**src/rtl/robot_pkg.sv**
```systemverilog
// Shared robot instruction types: direction codes, torque width and the packed
// instruction word, plus the direction-to-motor mapping.
package robot_pkg;

  localparam int TORQUE_W = 3;

  typedef enum logic [1:0] {
    DIR_FWD   = 2'b00,
    DIR_REV   = 2'b01,
    DIR_LEFT  = 2'b10,
    DIR_RIGHT = 2'b11
  } dir_t;

  typedef struct packed {
    logic [TORQUE_W-1:0] torque;
    dir_t                dir;
  } instr_t;

  // Returns {left_dir, right_dir}; 1 = forward. Turns spin the inner wheel backwards.
  function automatic logic [1:0] motor_dirs(dir_t d);
    logic [1:0] lr;
    case (d)
      DIR_FWD:   lr = 2'b11;
      DIR_REV:   lr = 2'b00;
      DIR_LEFT:  lr = 2'b01;
      DIR_RIGHT: lr = 2'b10;
      default:   lr = 2'b11;
    endcase
    return lr;
  endfunction

endpackage

```
**src/rtl/motor_pwm_executor_if.sv**
```systemverilog
// Instruction handshake between the FIFO read side (master) and the executor (slave).
interface motor_pwm_executor_if;
  import robot_pkg::*;

  instr_t instr;
  logic   instr_valid;
  logic   instr_ready;

  modport master (output instr, output instr_valid, input instr_ready);
  modport slave  (input instr, input instr_valid, output instr_ready);
endinterface

```
**src/rtl/motor_pwm_executor_pwm_gen.sv**
```systemverilog
// Eight-step PWM: a prescaler advances a 3-bit step counter, output is high
// while step < duty. The output is registered against the post-edge step value.
module pwm_gen
  import robot_pkg::*;
#(
  parameter int PRESCALE = 6250
) (
  input  logic                clk,
  input  logic                rst,
  input  logic                clear,
  input  logic [TORQUE_W-1:0] duty,
  output logic                pwm
);

  localparam int PS_W = (PRESCALE > 1) ? $clog2(PRESCALE) : 1;
  localparam logic [PS_W-1:0] PS_LAST = PS_W'(PRESCALE - 1);

  logic [PS_W-1:0]     presc_reg, presc_next;
  logic [TORQUE_W-1:0] step_reg, step_next;

  always_comb begin
    presc_next = presc_reg;
    step_next  = step_reg;
    if (clear) begin
      presc_next = '0;
      step_next  = '0;
    end else if (presc_reg == PS_LAST) begin
      presc_next = '0;
      step_next  = step_reg + 1'b1;
    end else begin
      presc_next = presc_reg + 1'b1;
    end
  end

  // Comparing the next step keeps pwm aligned with the counters it reflects.
  always_ff @(posedge clk) begin
    if (rst) begin
      presc_reg <= '0;
      step_reg  <= '0;
      pwm       <= 1'b0;
    end else begin
      presc_reg <= presc_next;
      step_reg  <= step_next;
      pwm       <= (step_next < duty);
    end
  end

endmodule

```
**src/rtl/motor_pwm_executor.sv**
```systemverilog
// Executes one robot instruction at a time: drives motor directions and PWM
// for EXEC_CYCLES cycles, then pulses done for one cycle and returns to idle.
module motor_pwm_executor
  import robot_pkg::*;
#(
  parameter int PRESCALE    = 6250,
  parameter int EXEC_CYCLES = 100_000_000
) (
  input  logic                  clk,
  input  logic                  rst,
  input  logic                  abort,
  motor_pwm_executor_if.slave   bus,
  output logic                  busy,
  output logic                  done,
  output logic                  left_dir,
  output logic                  right_dir,
  output logic                  left_pwm,
  output logic                  right_pwm
);

  localparam int EX_W = (EXEC_CYCLES > 1) ? $clog2(EXEC_CYCLES) : 1;
  localparam logic [EX_W-1:0] EXEC_LAST = EX_W'(EXEC_CYCLES - 1);

  typedef enum logic [1:0] {IDLE, RUN, DONE} exec_state_t;

  exec_state_t         state_reg;
  instr_t              instr_reg;
  logic [EX_W-1:0]     exec_reg;
  logic                accept;
  logic                run_continue;
  logic                pwm_clear;
  logic [TORQUE_W-1:0] pwm_duty;
  logic                pwm_out;

  assign bus.instr_ready = (state_reg == IDLE) && !abort;
  assign accept          = bus.instr_valid && bus.instr_ready;
  assign run_continue    = (state_reg == RUN) && !abort && (exec_reg != EXEC_LAST);

  // PWM restarts from step 0 on accept and is forced low whenever RUN is not continuing.
  assign pwm_clear = !run_continue;
  assign pwm_duty  = accept       ? bus.instr.torque :
                     run_continue ? instr_reg.torque : '0;

  pwm_gen #(
    .PRESCALE (PRESCALE)
  ) u_pwm_gen (
    .clk   (clk),
    .rst   (rst),
    .clear (pwm_clear),
    .duty  (pwm_duty),
    .pwm   (pwm_out)
  );

  assign left_pwm  = pwm_out;
  assign right_pwm = pwm_out;

  always_ff @(posedge clk) begin
    if (rst) begin
      state_reg <= IDLE;
      instr_reg <= '0;
      exec_reg  <= '0;
      busy      <= 1'b0;
      done      <= 1'b0;
      left_dir  <= 1'b1;
      right_dir <= 1'b1;
    end else begin
      done <= 1'b0;
      case (state_reg)
        IDLE: begin
          exec_reg <= '0;
          if (accept) begin
            instr_reg               <= bus.instr;
            state_reg               <= RUN;
            busy                    <= 1'b1;
            {left_dir, right_dir}   <= motor_dirs(bus.instr.dir);
          end
        end
        RUN: begin
          if (abort) begin
            state_reg <= IDLE;
            busy      <= 1'b0;
          end else if (exec_reg == EXEC_LAST) begin
            state_reg <= DONE;
            done      <= 1'b1;
          end else begin
            exec_reg <= exec_reg + 1'b1;
          end
        end
        DONE: begin
          state_reg <= IDLE;
          busy      <= 1'b0;
        end
        default: begin
          state_reg <= IDLE;
          busy      <= 1'b0;
        end
      endcase
    end
  end

endmodule

```
**src/flat_wrapper.sv**
```systemverilog
// flat-port wrapper written by rule: the top's interface ports become plain ports
module motor_pwm_executor_flat import robot_pkg::*;
#(
  parameter int PRESCALE    = 6250,
  parameter int EXEC_CYCLES = 100_000_000
)
  (clk, rst, abort, busy, done, left_dir, right_dir, left_pwm, right_pwm, bus_instr, bus_instr_valid, bus_instr_ready);
  motor_pwm_executor_if bus_i ();
  input  logic clk;
  input  logic rst;
  input  logic abort;
  output logic busy;
  output logic done;
  output logic left_dir;
  output logic right_dir;
  output logic left_pwm;
  output logic right_pwm;
  input wire logic [$bits(bus_i.instr)-1:0] bus_instr;
  input wire logic [$bits(bus_i.instr_valid)-1:0] bus_instr_valid;
  output wire logic [$bits(bus_i.instr_ready)-1:0] bus_instr_ready;
  assign bus_i.instr = bus_instr;
  assign bus_i.instr_valid = bus_instr_valid;
  assign bus_instr_ready = bus_i.instr_ready;
  motor_pwm_executor #(.PRESCALE(PRESCALE), .EXEC_CYCLES(EXEC_CYCLES)) u_core (.clk(clk), .rst(rst), .abort(abort), .bus(bus_i), .busy(busy), .done(done), .left_dir(left_dir), .right_dir(right_dir), .left_pwm(left_pwm), .right_pwm(right_pwm));
endmodule
```
**config.mk**
```make
export PLATFORM = asap7
export DESIGN_NAME = motor_pwm_executor_flat
export DESIGN_NICKNAME = d
export VERILOG_FILES = /design/src/rtl/robot_pkg.sv /design/src/rtl/motor_pwm_executor_if.sv /design/src/rtl/motor_pwm_executor_pwm_gen.sv /design/src/rtl/motor_pwm_executor.sv /design/src/flat_wrapper.sv
export SDC_FILE = /design/constraint.sdc
export NUM_CORES = 1
export LEC_CHECK = 0
export BUFFER_PORTS_ARGS = -buffer_cell BUFx2_ASAP7_75t_R
export CORE_MARGIN = 3
export CORE_UTILIZATION = 30
export CORNER = BC
export DETAILED_ROUTE_END_ITERATION = 10
export GPL_TIMING_DRIVEN = 0
export PLACE_DENSITY = 0.48
export RECOVER_POWER = 100
export SLEW_MARGIN = 0
export SYNTH_ARGS = -nofsm -noshare
export SYNTH_HDL_FRONTEND = slang
export SYNTH_SLANG_ARGS = --single-unit
```
**constraint.sdc**
```tcl
# times in ps, capacitances in fF
create_clock -name clk -period 330 [get_ports clk]
set_input_delay 49.5 -clock clk [delete_from_list [all_inputs] [get_ports clk]]
set_output_delay 49.5 -clock clk [all_outputs]
set_load 1 [all_outputs]
```
# Word level (Yosys, flattened, before mapping)
# Cells that the tools add are included.
[word_totals] regBits=53 inputBits=9 out_inout_bits=7 wordCells=58
[op_classes] n_addsub=3 n_lt_le_gt_ge=1 eq_ne=12 n_mux=16 bitwise_logic=2 n_reduce_logical=14
[ops] op="two-way mux 27 bit" count=2
[ops] op="one-hot mux 27 bit (2 select lines)" count=1
[ops] op="adder 27 x 1 -> 27 bit, second input constant" count=1
[ops] op="== test 27 bit, second input constant" count=1
[ops] op="!= test 27 bit, second input constant" count=1
[ops] op="adder 13 x 1 -> 13 bit, second input constant" count=1
[ops] op="== test 13 bit, second input constant" count=1
[ops] op="two-way mux 3 bit" count=4
[ops] op="one-hot mux 2 bit (4 select lines)" count=1
[ops] op="two-way mux 2 bit" count=3
[ops] op="!= test 2 bit, second input constant" count=3
[ops] op="AND reduction 2 bit" count=3
[ops] op="OR reduction 3 bit" count=2
[ops] op="== test 2 x 1 -> 1 bit, second input constant" count=2
[ops] op="== test 2 bit, second input constant" count=2
[ops] op="logical AND 1 bit" count=4
[ops] op="logical NOT 2 bit" count=2
[ops] op="one-hot mux 2 bit (2 select lines)" count=1
[ops] op="adder 3 x 1 -> 3 bit, second input constant" count=1
[ops] op="less-than comparator 3 bit" count=1
[ops] op="two-way mux 1 bit" count=3
[ops] op="!= test 3 bit, second input constant" count=1
[ops] op="AND reduction 3 bit" count=1
[ops] op="!= test 2 x 1 -> 1 bit, second input constant" count=1
[ops] op="other kinds (4)" count=5

# Depth between registers and ports, before layout
# Gate-level depths: netlist of run 1.
[logic_depth] ltp_word=6 mapped_depth=8

# Cells and area by module
# Synthesis of run 1 repeated with hierarchy kept, for this count alone.
[unflattened] cells_unflattened=309 hier_area_um2=39.876
[by_module_without_submodules] module="motor_pwm_executor" instances=1 cells_each=214 area_per_inst_um2=27.396
[by_module_without_submodules] module="pwm_gen" instances=1 cells_each=95 area_per_inst_um2=12.480

# Least setup slack after synthesis of run 1
# Ideal clock, no wire load.
[synth_path] path_kind="register to register" from="reg u_core.exec_reg[15]" to="reg u_core.exec_reg[4]" setup_ps=15.2 arrival_time_ps=229.8 required_time_ps=314.8 setup_slack_ps=85.0 path_stages_with_launch=8 n_path_buf=1 synth_period_minus_slack_ps=245.0 path_cell_list="DFFHQNx1 -> OR4x1 -> OR5x1 -> OR3x2 -> AOI21x1 -> BUFx6f -> OR4x2 -> AND3x2"
[synth_between] elab_chain_cells=3
[synth_lines] item="start, declared" line="motor_pwm_executor.sv:28" rtl="logic [EX_W-1:0] exec_reg;"
[synth_lines] item="start signal, assigned" line="motor_pwm_executor.sv:86" rtl="exec_reg <= exec_reg + 1'b1;"
[synth_lines] item="== test 27 bit" line="motor_pwm_executor.sv:82" rtl="end else if (exec_reg == EXEC_LAST) begin"
[synth_lines] item="!= test 2 bit (no line)"
[synth_lines] item="AND reduction 3 bit (no line)"
# Every way passes these cells.
# A chain may end at the register's enable or synchronous reset.

# Worst setup path after layout of run 1
[layout_path] from="reg u_core.exec_reg[13]" to="reg u_core.exec_reg[4]"
# Same word-level chain as after synthesis.

==> insert_results.sql, run 1 <==
INSERT INTO impl_metrics (metric_group, metric, value, unit) VALUES
('cells_and_area', 'area_growth', '10.9', '%'),
('drt', 'routed-wl-m3', '392', 'um'),
('cells_and_area', 'fin_nets', '333', ''),
('drt', 'drt_first_iter_violations', '54', ''),
('synthesis', 'ys.warnings.count', '1', ''),
('synthesis', 'synthesis.area_per_instance', '0.132', 'um^2'),
('cells_and_area', 'post-route-util', '34.8', '%'),
('global_routing', 'grt_first_pass_wirelength', '1230', 'um'),
('outcome', 'status', 'completed', ''),
('drt', 'postRouteWirelength', '775', 'um'),
('synthesis', 'syn_nets', '311', ''),
('clocking', 'cts.hold.buffers_added', '0', ''),
('clocking', 'clockBufferDepth', '2', ''),
('sta', 'fmax', '3520', 'MHz'),
('drt', 'drtPass1Iterations', '2', ''),
('sta', 'worst-slew-pin-transition', '61.0', 'ps'),
('die', 'floorplan.initialDensity', '31.4', '%'),
('sta', 'unrepaired_setup_endpoints_after_global_routing', 'no', ''),
('die', 'core.rowCount', '41', ''),
('clocking', 'worst_skew_pair.late_latency', '44', 'ps'),
('placed_design', 'port_buffer_cells', '15', ''),
('sta', 'finalCritPeriodShare', '86.2', '%'),
('setup_path', 'worst_setup_path_start_kind', 'register', ''),
('cells_and_area', 'antenna_diode_instance_count', '0', ''),
('setup_path', 'critPathArrivalTime', '322', 'ps'),
('setup_path', 'crit-reg2reg-capture', 'u_core.exec_reg[4]', ''),
('setup_path', 'startpoint_to_endpoint_class_of_the_critical_path', 'register to register', ''),
('synthesis', 'post_synth_most_frequent_cells', 'DFFHQNx1_ASAP7_75t_R (53), INVx1_ASAP7_75t_R (37), AND3x1_ASAP7_75t_R (26), OR3x1_ASAP7_75t_R (23), OR4x1_ASAP7_75t_R (21)', ''),
('placed_design', 'dp_hpwl', '579', 'um'),
('setup_path', 'crit_path_max_fanout', '10', ''),
('drt', 'wl_per_cell', '1.90', 'um'),
('die', 'die_area', '307', 'um^2'),
('clocking', 'numClockSinks', '53', ''),
('clocking', 'cts_tree', 'built', ''),
('sta', 'timing.final.crit_period', '284', 'ps'),
('clocking', 'path_clk_slew', '22', 'ps'),
('synthesis', 'postSynthCellCount', '302', ''),
('global_routing', 'grt_max_degree', '16', ''),
('synthesis', 'synth-seq-cells', '53', ''),
('clocking', 'postCtsSetupRepairBufs', '0', ''),
('setup_path', 'reg2reg_from', 'u_core.exec_reg[13]', ''),
('drt', 'wl_m4', '34', 'um'),
('worst_hold_path', 'hold_critical_path_endpoint', 'u_core.right_dir', ''),
('cells_and_area', 'proportion_of_layout_cells_with_a_drive_suffix_above_1', '27.7', '%'),
('synthesis', 'synth_top_area_cell', 'DFFHQNx1_ASAP7_75t_R', ''),
('drt', 'route.layer.m2.wl', '327', 'um'),
('pwr', 'totalPowerFinal', '0.432', 'mW'),
('cells_and_area', 'total_area_of_sequential_cells', '15.5', 'um^2'),
('cells_and_area', 'multi_input_comb_area', '21.9', 'um^2'),
('synthesis', 'synth-async-reset-ratio', '0', '%'),
('synthesis', 'synth.yosys.seq_area_share', '38.7', '%'),
('sta', 'timing.hold.ws', '24.7', 'ps'),
('clocking', 'root_buffer', 'BUFx4_ASAP7_75t_R', ''),
('drt', 'antenna_left', '0', ''),
('die', 'die_height', '17.5', 'um'),
('sta', 'clock_skew', '2.98', 'ps'),
('synthesis', 'netlist_area', '39.9', 'um^2'),
('setup_path', 'timing.reg2reg.worst_path_depth', '7', ''),
('setup_path', 'timing.reg2reg.setup_slack', '46', 'ps'),
('sta', 'slew_violations', '0', ''),
('setup_path', 'setup.worst_path.end_class', 'register', ''),
('clocking', 'cts_made_buffers', '5', ''),
('sta', 'setup_viol', '0', ''),
('clocking', 'cts.repair.resized', '0', ''),
('synthesis', 'post_synth_num_cell_types', '35', ''),
('synthesis', 'most_instantiated_library_cell_after_synthesis', 'DFFHQNx1_ASAP7_75t_R', ''),
('drt', 'routed_via_count', '2707', ''),
('worst_hold_path', 'worst_hold_path.num_cells', '3', ''),
('pwr', 'p_leak', '25.5', 'nW'),
('global_routing', 'gr-total-overflow', '0', ''),
('worst_hold_path', 'holdCritPathClass', 'input port to register', '');
==> cell type report <==
cell class	count	share of cell area, %
tap	82	5.40
multi-input combinational	201	49.4
clock buffer	8	2.37
timing repair buffer	15	2.47
buffer	11	1.81
inverter	37	3.66
sequential	53	34.9
==> layer usage <==
metal / part of all wire (%) / vias to the layer above / GRT usage, %
M7: 0 / - / 0
M6: 0 / 0 / 0
M5: 2.7 / 0 / 0.893
M4: 4.4 / 26 / 0.947
M3: 51 / 84 / 6.34
M2: 42 / 1475 / 6.71
M1: - / 1122 / -
==> power by group <==
part	total (mW)	switching (mW)	internal, mW
Combinational	0.0285	0.0155	0.0130
Sequential	0.245	0.00139	0.243
Clock	0.159	0.0779	0.0813
Total	0.432	0.0947	0.338
==> cell usage in the layout (no fill, tap or decap), types with 4 or more instances in the layout <==
cell                  Yosys  routed
AO21x1_ASAP7_75t_R        9      10
DFFHQNx1_ASAP7_75t_R     53      53
NAND2x1_ASAP7_75t_R      13      14
AND2x2_ASAP7_75t_R        8       8
AO31x2_ASAP7_75t_R        6       6
OR5x1_ASAP7_75t_R         7       7
OR2x2_ASAP7_75t_R        12      12
OA31x2_ASAP7_75t_R        4       4
NOR3x1_ASAP7_75t_R        5       5
OA211x2_ASAP7_75t_R       8       8
AOI21x1_ASAP7_75t_R       6       6
OAI21x1_ASAP7_75t_R      11      11
OR4x1_ASAP7_75t_R        21      21
BUFx4_ASAP7_75t_R         0       5
BUFx2_ASAP7_75t_R         8      27
INVx1_ASAP7_75t_R        37      37
OA21x2_ASAP7_75t_R        7       7
XOR2x2_ASAP7_75t_R        4       4
AND3x1_ASAP7_75t_R       26      26
NOR2x1_ASAP7_75t_R       12      12
OR3x1_ASAP7_75t_R        23      24
==> per-stage QoR <==
step / cells / instance area [um^2] / setup slack (ps)
3_5_place_dp: 399 / 43.4 / 61.3
5_1_grt: 407 / 44.3 / 39.1
6_report: 407 / 44.3 / 45.5
2_1_floorplan: 302 / 39.9 / 85.0
4_1_cts: 407 / 44.5 / 63.8
3_3_place_gp: 399 / 43.4 / 61.5
==> worst max-delay path, stage by stage, from the launching register on <==
cell	delay (ps)
DFFHQNx1_ASAP7_75t_R	50
OR4x1_ASAP7_75t_R	35
OR5x1_ASAP7_75t_R	40
OR3x1_ASAP7_75t_R	37
AOI21x1_ASAP7_75t_R	34
BUFx2_ASAP7_75t_R	36
OR4x2_ASAP7_75t_R	21
AND3x2_ASAP7_75t_R	20
==> how the worst max path moves through the flow <==
stage,startpoint,endpoint,slack [ps],cells after the start
floorplan,u_core.exec_reg[15],u_core.exec_reg[4],85,7
global placement,u_core.exec_reg[13],u_core.exec_reg[4],61,7
detailed placement,u_core.exec_reg[13],u_core.exec_reg[4],61,7
CTS,u_core.exec_reg[13],u_core.exec_reg[4],64,7
global route,u_core.exec_reg[13],u_core.exec_reg[4],39,7
finish,u_core.exec_reg[13],u_core.exec_reg[4],46,7
==> kinds of logic (layout without fill, tap and decap cells) <==
group	after synthesis	count (layout)	share of synthesized area [%]
buf+inv	48	71	6.32
flops	53	53	38.7
simple gates	138	138	33.2
xor+xnor	5	5	2.01
compound gates	58	58	19.8
(Power assumes the default switching activity.)
==> run 2, diff against run 1 <==
--- a/config.mk
+++ b/config.mk
@@ -12,7 +12,6 @@
 export DETAILED_ROUTE_END_ITERATION = 10
 export GPL_TIMING_DRIVEN = 0
 export PLACE_DENSITY = 0.48
-export RECOVER_POWER = 100
 export SLEW_MARGIN = 0
 export SYNTH_ARGS = -nofsm -noshare
 export SYNTH_HDL_FRONTEND = slang
==> run 2 against run 1 <==
Net effect:
- power increased by 0.14%
- clock power about the same
- largest cell class unchanged
- via count increased by 0.15%
- combinational power increased by 2%
- die area unchanged
- non-clock buffer count unchanged
- routed wire length unchanged
- register-to-register slack improved by 17 ps
- sequential cell count unchanged
- fmax increased by 6.2%
- sequential share of layout area decreased by 0.15 points
==> insert_results.sql, run 2 (synthesis results as in run 1) <==
INSERT INTO impl_metrics (metric_group, metric, value, unit) VALUES
('outcome', 'status', 'completed', ''),
('run', 'drv_cap', '0', ''),
('drt', 'drt_first_iter_violations', '51', ''),
('cells_and_area', 'layout_common_cells', 'DFFHQNx1_ASAP7_75t_R (53), INVx1_ASAP7_75t_R (37), AND3x1_ASAP7_75t_R (26)', ''),
('sta', 'setup_viol', '0', ''),
('cells_and_area', 'total_area_of_sequential_cells', '15.5', 'um^2'),
('setup_path', 'critPathArrivalTime', '306', 'ps'),
('drt', 'via_to_cell_ratio', '6.66', ''),
('setup_path', 'path_cells', 'OR4x1, OR5x1, OR3x2, AOI21x1, BUFx6f, OR4x2, AND3x2', ''),
('sta', 'timing.final.crit_period', '268', 'ps'),
('setup_path', 'crit-reg2reg-capture', 'u_core.exec_reg[4]', ''),
('cells_and_area', 'multi_input_comb_area', '21.9', 'um^2'),
('sta', 'clock_skew', '2.99', 'ps'),
('clocking', 'cts_tree', 'built', ''),
('clocking', 'cts.repair.resized', '0', ''),
('sta', 'fmax', '3730', 'MHz'),
('clocking', 'root_buffer', 'BUFx4_ASAP7_75t_R', ''),
('drt', 'drcViolationCount', '0', ''),
('clocking', 'worst_skew_pair.late_latency', '44', 'ps'),
('sta', 'unrepaired_setup_endpoints_after_global_routing', 'no', ''),
('worst_hold_path', 'holdCritPathClass', 'input port to register', ''),
('cells_and_area', 'final-instance-count-excl-fill', '407', ''),
('clocking', 'path_clk_slew', '22', 'ps'),
('clocking', 'cts_made_buffers', '5', ''),
('worst_hold_path', 'worst_hold_path.num_cells', '3', ''),
('placed_design', 'detailedPlace.worstSlack', '61.3', 'ps'),
('pwr', 'p_leak', '25.9', 'nW'),
('sta', 'timing.hold.ws', '25.0', 'ps'),
('global_routing', 'grt_first_pass_wirelength', '1230', 'um'),
('setup_path', 'worst_path_max_delay_cell', 'DFFHQNx1_ASAP7_75t_R', ''),
('sta', 'timing.final.hold_violations', '0', ''),
('setup_path', 'cpLargestDelayFamily', 'simple AND/OR/NAND/NOR gates', ''),
('sta', 'finalCritPeriodShare', '81.2', '%'),
('die', 'core.rowCount', '41', ''),
('sta', 'post-route-worst-setup-slack', '62.1', 'ps'),
('placed_design', 'port_buffer_cells', '15', ''),
('clocking', 'clockBufferDepth', '2', ''),
('setup_path', 'setup.worst_path.end_class', 'register', ''),
('cells_and_area', 'layout_commonest_cell', 'DFFHQNx1_ASAP7_75t_R', ''),
('setup_path', 'critical_path_buf_inv_count', '1', ''),
('sta', 'worst-slew-pin-transition', '60.7', 'ps'),
('global_routing', 'grt_pass1_vias', '2492', ''),
('cells_and_area', 'n_fill_cell', '617', ''),
('placed_design', 'dp_hpwl', '579', 'um'),
('cells_and_area', 'antenna_diode_instance_count', '0', ''),
('placed_design', 'dp_cells', '399', ''),
('die', 'die_height', '17.5', 'um'),
('global_routing', 'gr-total-overflow', '0', ''),
('drt', 'drtPass1Iterations', '2', ''),
('cells_and_area', 'area_growth', '11.4', '%'),
('clocking', 'numClockSinks', '53', ''),
('die', 'floorplan.initialDensity', '31.4', '%'),
('pwr', 'ir_drop', '1.86', 'mV'),
('drt', 'antenna_left', '0', ''),
('drt', 'wl_per_cell', '1.90', 'um'),
('worst_hold_path', 'hold_critical_path_endpoint', 'u_core.right_dir', ''),
('sta', 'slew_violations', '0', ''),
('setup_path', 'worst_setup_path_start_kind', 'register', ''),
('setup_path', 'cp_slowest_stage_delay', '50', 'ps'),
('global_routing', 'grt_max_degree', '16', ''),
('pwr', 'p_per_area', '9740', 'nW/um^2'),
('setup_path', 'timing.reg2reg.worst_path_depth', '7', ''),
('pwr', 'totalPowerFinal', '0.433', 'mW'),
('die', 'die_area', '307', 'um^2'),
('drt', 'routed_via_count', '2711', ''),
('drt', 'postRouteWirelength', '775', 'um'),
('global_routing', 'grt_use_total', '3.08', '%'),
('clocking', 'cts.htree.levels', '2', ''),
('clocking', 'postCtsSetupRepairBufs', '0', ''),
('sta', 'maxSlewHeadroom', '81.0', '%'),
('die', 'total_core_area', '127', 'um^2'),
('die', 'die_w', '17.5', 'um'),
('placed_design', 'gp_congestion', '0.521', ''),
('setup_path', 'reg2reg_from', 'u_core.exec_reg[13]', ''),
('clocking', 'cts.hold.buffers_added', '0', ''),
('setup_path', 'crit_path_max_fanout', '10', ''),
('cells_and_area', 'largest_register_ffs', '27', ''),
('setup_path', 'startpoint_to_endpoint_class_of_the_critical_path', 'register to register', ''),
('die', 'ioPinCount', '16', ''),
('setup_path', 'data_required_time_of_the_critical_path', '368', 'ps'),
('setup_path', 'timing.reg2reg.setup_slack', '62', 'ps'),
('sta', 'timing.setup.tns', '0', 'ps'),
('cells_and_area', 'proportion_of_layout_cells_with_a_drive_suffix_above_1', '28.6', '%'),
('cells_and_area', 'fin_nets', '333', ''),
('worst_hold_path', 'hold_start', 'bus_instr[0]', '');
## run 2: changes by cell type in the layout (fill, tap and decap cells not counted)
cell,change
BUFx2_ASAP7_75t_R,-3
BUFx3_ASAP7_75t_R,+2
AO21x1_ASAP7_75t_R,-1
AO21x2_ASAP7_75t_R,+1
BUFx6f_ASAP7_75t_R,+1
NAND2x1_ASAP7_75t_R,-1
NAND2x2_ASAP7_75t_R,+1
OR3x1_ASAP7_75t_R,-1
OR3x2_ASAP7_75t_R,+1
## run 2: routing by layer
layer	vias up	routed length (um)	global-route usage, %
M1	1122	-	-
M2	1473	328	6.71
M3	90	393	6.34
M4	26	31	0.947
M5	0	21	0.893
M6	0	0	0
M7	-	0	0
## run 2: how the worst max path moves through the flow
stage | depth (start not counted) | to | startpoint
2_1_floorplan | 7 | u_core.exec_reg[4] | u_core.exec_reg[15]
4_1_cts | 7 | u_core.exec_reg[4] | u_core.exec_reg[13]
6_report | 7 | u_core.exec_reg[4] | u_core.exec_reg[13]
5_1_grt | 7 | u_core.exec_reg[4] | u_core.exec_reg[13]
3_3_place_gp | 7 | u_core.exec_reg[4] | u_core.exec_reg[13]
3_5_place_dp | 7 | u_core.exec_reg[4] | u_core.exec_reg[13]
## run 2: per-stage QoR
| step | area [um^2] | util [%] |
|---|---|---|
| finish | 44.5 | 34.9 |
| global route | 44.5 | 34.9 |
| CTS | 44.5 | 34.9 |
| detailed placement | 43.4 | 34.1 |
| global placement | 43.4 | 34.1 |
| floorplan | 39.9 | - |
## run 2: layout make-up
| class | instances | area share, % |
|---|---|---|
| multi-input cells | 201 | 49.4 |
| flip-flops and latches | 53 | 34.8 |
| well taps | 82 | 5.38 |
| inverters | 37 | 3.64 |
| repair buffers | 15 | 2.46 |
| clock buffers | 8 | 2.36 |
| plain buffers | 11 | 2.03 |
## run 2: worst min-delay path, cell delays in order
cell                 delay [ps]
BUFx2_ASAP7_75t_R            12
NAND2x1_ASAP7_75t_R           6
AO21x1_ASAP7_75t_R           15
## run 2: power by group
group	leakage, nW	internal [mW]	switching [mW]
Clock	0.881	0.0813	0.0779
Sequential	8.66	0.243	0.00139
Combinational	16.4	0.0134	0.0156
Total	25.9	0.338	0.0949
==> run 3, diff against run 2 <==
--- a/config.mk
+++ b/config.mk
@@ -11,7 +11,7 @@
 export CORNER = BC
 export DETAILED_ROUTE_END_ITERATION = 10
 export GPL_TIMING_DRIVEN = 0
-export PLACE_DENSITY = 0.48
+export PLACE_DENSITY = 0.5
 export SLEW_MARGIN = 0
 export SYNTH_ARGS = -nofsm -noshare
 export SYNTH_HDL_FRONTEND = slang
==> constraint.sdc (replaced) <==
# times in ps, capacitances in fF
create_clock -name clk -period 218 [get_ports clk]
set_input_delay 32.7 -clock clk [delete_from_list [all_inputs] [get_ports clk]]
set_output_delay 32.7 -clock clk [all_outputs]
set_load 1 [all_outputs]
==> run 3 against run 2 <==
Net effect:
- the flow now finishes with violations (setup timing)
- cell count grew 9.6%
- global-route usage grew 0.18 points
- combinational power up 67%
- non-clock buffer count up 39
- die area stayed put
- utilization rose by 3.3 points
- clock skew up 0.76 ps
- count of clock-buffer cells in the layout is 1 lower
- largest power group unchanged
==> insert_results.sql, run 3 (synthesis results as in run 1) <==
INSERT INTO impl_metrics (metric_group, metric, value, unit) VALUES
('sta', 'clock_skew', '3.74', 'ps'),
('cells_and_area', 'area_growth', '21.7', '%'),
('cells_and_area', 'postLayoutCellArea', '48.6', 'um^2'),
('placed_design', 'gp_congestion', '0.521', ''),
('clocking', 'cts_tree', 'built', ''),
('global_routing', 'gr-total-overflow', '0', ''),
('setup_path', 'startpoint_to_endpoint_class_of_the_critical_path', 'register to register', ''),
('cells_and_area', 'post-route-util', '38.2', '%'),
('cells_and_area', 'layout_commonest_cell', 'DFFHQNx1_ASAP7_75t_R', ''),
('global_routing', 'grt_max_degree', '17', ''),
('sta', 'post-route-worst-setup-slack', '-9.48', 'ps'),
('drt', 'antenna_left', '0', ''),
('drt', 'drtPass1Iterations', '4', ''),
('sta', 'timing.final.crit_period', '227', 'ps'),
('drt', 'postRouteWirelength', '807', 'um'),
('placed_design', 'port_buffer_cells', '15', ''),
('sta', 'fmax', '4400', 'MHz'),
('cells_and_area', 'fin_nets', '372', ''),
('setup_path', 'data_required_time_of_the_critical_path', '256', 'ps'),
('worst_hold_path', 'worst_hold_path.num_cells', '3', ''),
('cells_and_area', 'antenna_diode_instance_count', '0', ''),
('drt', 'wl_per_cell', '1.81', 'um'),
('die', 'die_w', '17.5', 'um'),
('setup_path', 'crit_path_max_fanout', '10', ''),
('die', 'die_height', '17.5', 'um'),
('drt', 'drcViolationCount', '0', ''),
('die', 'die_area', '307', 'um^2'),
('die', 'total_core_area', '127', 'um^2'),
('placed_design', 'post_dp_cell_area', '43.7', 'um^2'),
('drt', 'via_to_cell_ratio', '6.49', ''),
('cells_and_area', 'layout_common_cells', 'DFFHQNx1_ASAP7_75t_R (50), BUFx3_ASAP7_75t_R (40), INVx1_ASAP7_75t_R (37)', ''),
('run', 'drv_cap', '0', ''),
('cells_and_area', 'proportion_of_layout_cells_with_a_drive_suffix_above_1', '37.9', '%'),
('die', 'ioPinCount', '16', ''),
('clocking', 'path_clk_slew', '25', 'ps'),
('sta', 'maxSlewHeadroom', '81.9', '%'),
('setup_path', 'worst_path_max_delay_cell', 'DFFHQNx1_ASAP7_75t_R', ''),
('sta', 'setup_viol', '17', ''),
('outcome', 'failed_checks', 'setup timing', ''),
('pwr', 'p_per_area', '13800', 'nW/um^2'),
('sta', 'timing.final.hold_violations', '0', ''),
('die', 'core.rowCount', '41', ''),
('clocking', 'cts.hold.buffers_added', '0', ''),
('sta', 'worst-slew-pin-transition', '58.0', 'ps'),
('setup_path', 'critPathArrivalTime', '265', 'ps'),
('placed_design', 'dp_hpwl', '561', 'um'),
('clocking', 'worst_skew_pair.late_latency', '46', 'ps'),
('drt', 'routed_via_count', '2896', ''),
('global_routing', 'grt_pass1_vias', '2708', ''),
('global_routing', 'grt_use_total', '3.26', '%'),
('sta', 'finalCritPeriodShare', '104', '%'),
('clocking', 'cts_made_buffers', '5', ''),
('clocking', 'cts.htree.levels', '2', ''),
('pwr', 'ir_drop', '4.18', 'mV'),
('pwr', 'totalPowerFinal', '0.672', 'mW'),
('setup_path', 'path_cells', 'OR4x1, OR5x1, OR3x2, AO21x2, BUFx6f, AO21x1, AOI21x1', ''),
('cells_and_area', 'n_fill_cell', '639', ''),
('drt', 'drt_first_iter_violations', '56', ''),
('clocking', 'clockBufferDepth', '2', ''),
('setup_path', 'worst_setup_path_start_kind', 'register', ''),
('setup_path', 'setup.worst_path.end_class', 'register', ''),
('setup_path', 'timing.reg2reg.worst_path_depth', '7', ''),
('outcome', 'status', 'complete, but fails checks', ''),
('sta', 'slew_violations', '0', ''),
('clocking', 'root_buffer', 'BUFx4_ASAP7_75t_R', ''),
('global_routing', 'grt_first_pass_wirelength', '1310', 'um'),
('die', 'floorplan.initialDensity', '31.4', '%'),
('worst_hold_path', 'holdCritPathClass', 'input port to register', ''),
('sta', 'unrepaired_setup_endpoints_after_global_routing', 'yes', ''),
('cells_and_area', 'largest_register_ffs', '27', ''),
('setup_path', 'cp_slowest_stage_delay', '41', 'ps'),
('setup_path', 'timing.reg2reg.setup_slack', '-9', 'ps'),
('clocking', 'numClockSinks', '53', ''),
('pwr', 'p_leak', '32.6', 'nW'),
('placed_design', 'detailedPlace.worstSlack', '-44.0', 'ps');
==> run 3: cell types whose count changed in the layout (fill, tap and decap cells not counted), moves of 2 or more <==
cell	previous run	this run
BUFx12_ASAP7_75t_R	2	0
BUFx6f_ASAP7_75t_R	1	5
BUFx3_ASAP7_75t_R	2	40
BUFx2_ASAP7_75t_R	24	20
DFFHQNx1_ASAP7_75t_R	53	50
DFFHQNx2_ASAP7_75t_R	0	3
==> run 3: power by group <==
part           switching, mW  leakage (nW)  total [mW]  internal (mW)
clock network          0.124         0.973       0.254          0.130
logic                 0.0248          22.8      0.0485         0.0237
registers            0.00182          8.80       0.370          0.368
==> run 3: stage by stage <==
stage,cells,hold WS [ps],TNS (ps)
after floorplan,302,39.1,-261
after detailed placement,399,41.5,-919
final,446,6.27,-71.3
after global placement,399,41.7,-926
after global routing,446,4.96,-156
after CTS,437,5.72,-67.8
==> run 3: worst max-delay path, delay by kind of cell (launching register included) <==
kind	cells	cell delay (ps)
buffers and inverters	1	19
AO/OA/AOI/OAI	3	54
flip-flops	1	41
AND/OR/NAND/NOR	3	102
==> run 3: worst paths after layout <==
| kind | startpoint | to |
|---|---|---|
| worst max-delay path | u_core.exec_reg[13] | u_core.exec_reg[5] |
| worst min-delay path | bus_instr[0] | u_core.right_dir |
| worst min register to register | u_core.exec_reg[19] | u_core.exec_reg[19] |
| worst max register to register | u_core.exec_reg[13] | u_core.exec_reg[5] |
==> run 3: cell type report <==
type | instances | area [um^2] | area share [%]
Multi-Input combinational cell | 201 | 22.3 | 45.8
Tap cell | 82 | 2.39 | 4.92
Buffer | 11 | 1.12 | 2.31
Timing Repair Buffer | 54 | 4.56 | 9.39
Clock buffer | 7 | 1.06 | 2.19
Sequential cell | 53 | 15.5 | 31.9
Clock inverter | 1 | 0.0729 | 0.150
Inverter | 37 | 1.62 | 3.33
==> run 3: repair_timing <==
action                                  in CTS  in global routing
hold endpoints to repair                     0                  0
resized for setup                            4                  6
pin swaps                                   20                 17
setup buffers                               30                  8
cloned                                       0                  1
endpoints found under the setup margin      40                 38
==> run 3: routing by layer <==
metal,GRT usage (%),wire [um],up-vias
M4,1.02,47,22
M5,1.10,30,0
M2,7.25,334,1569
M1,-,-,1199
M6,0,0,0
M3,6.43,396,106
M7,0,0,-
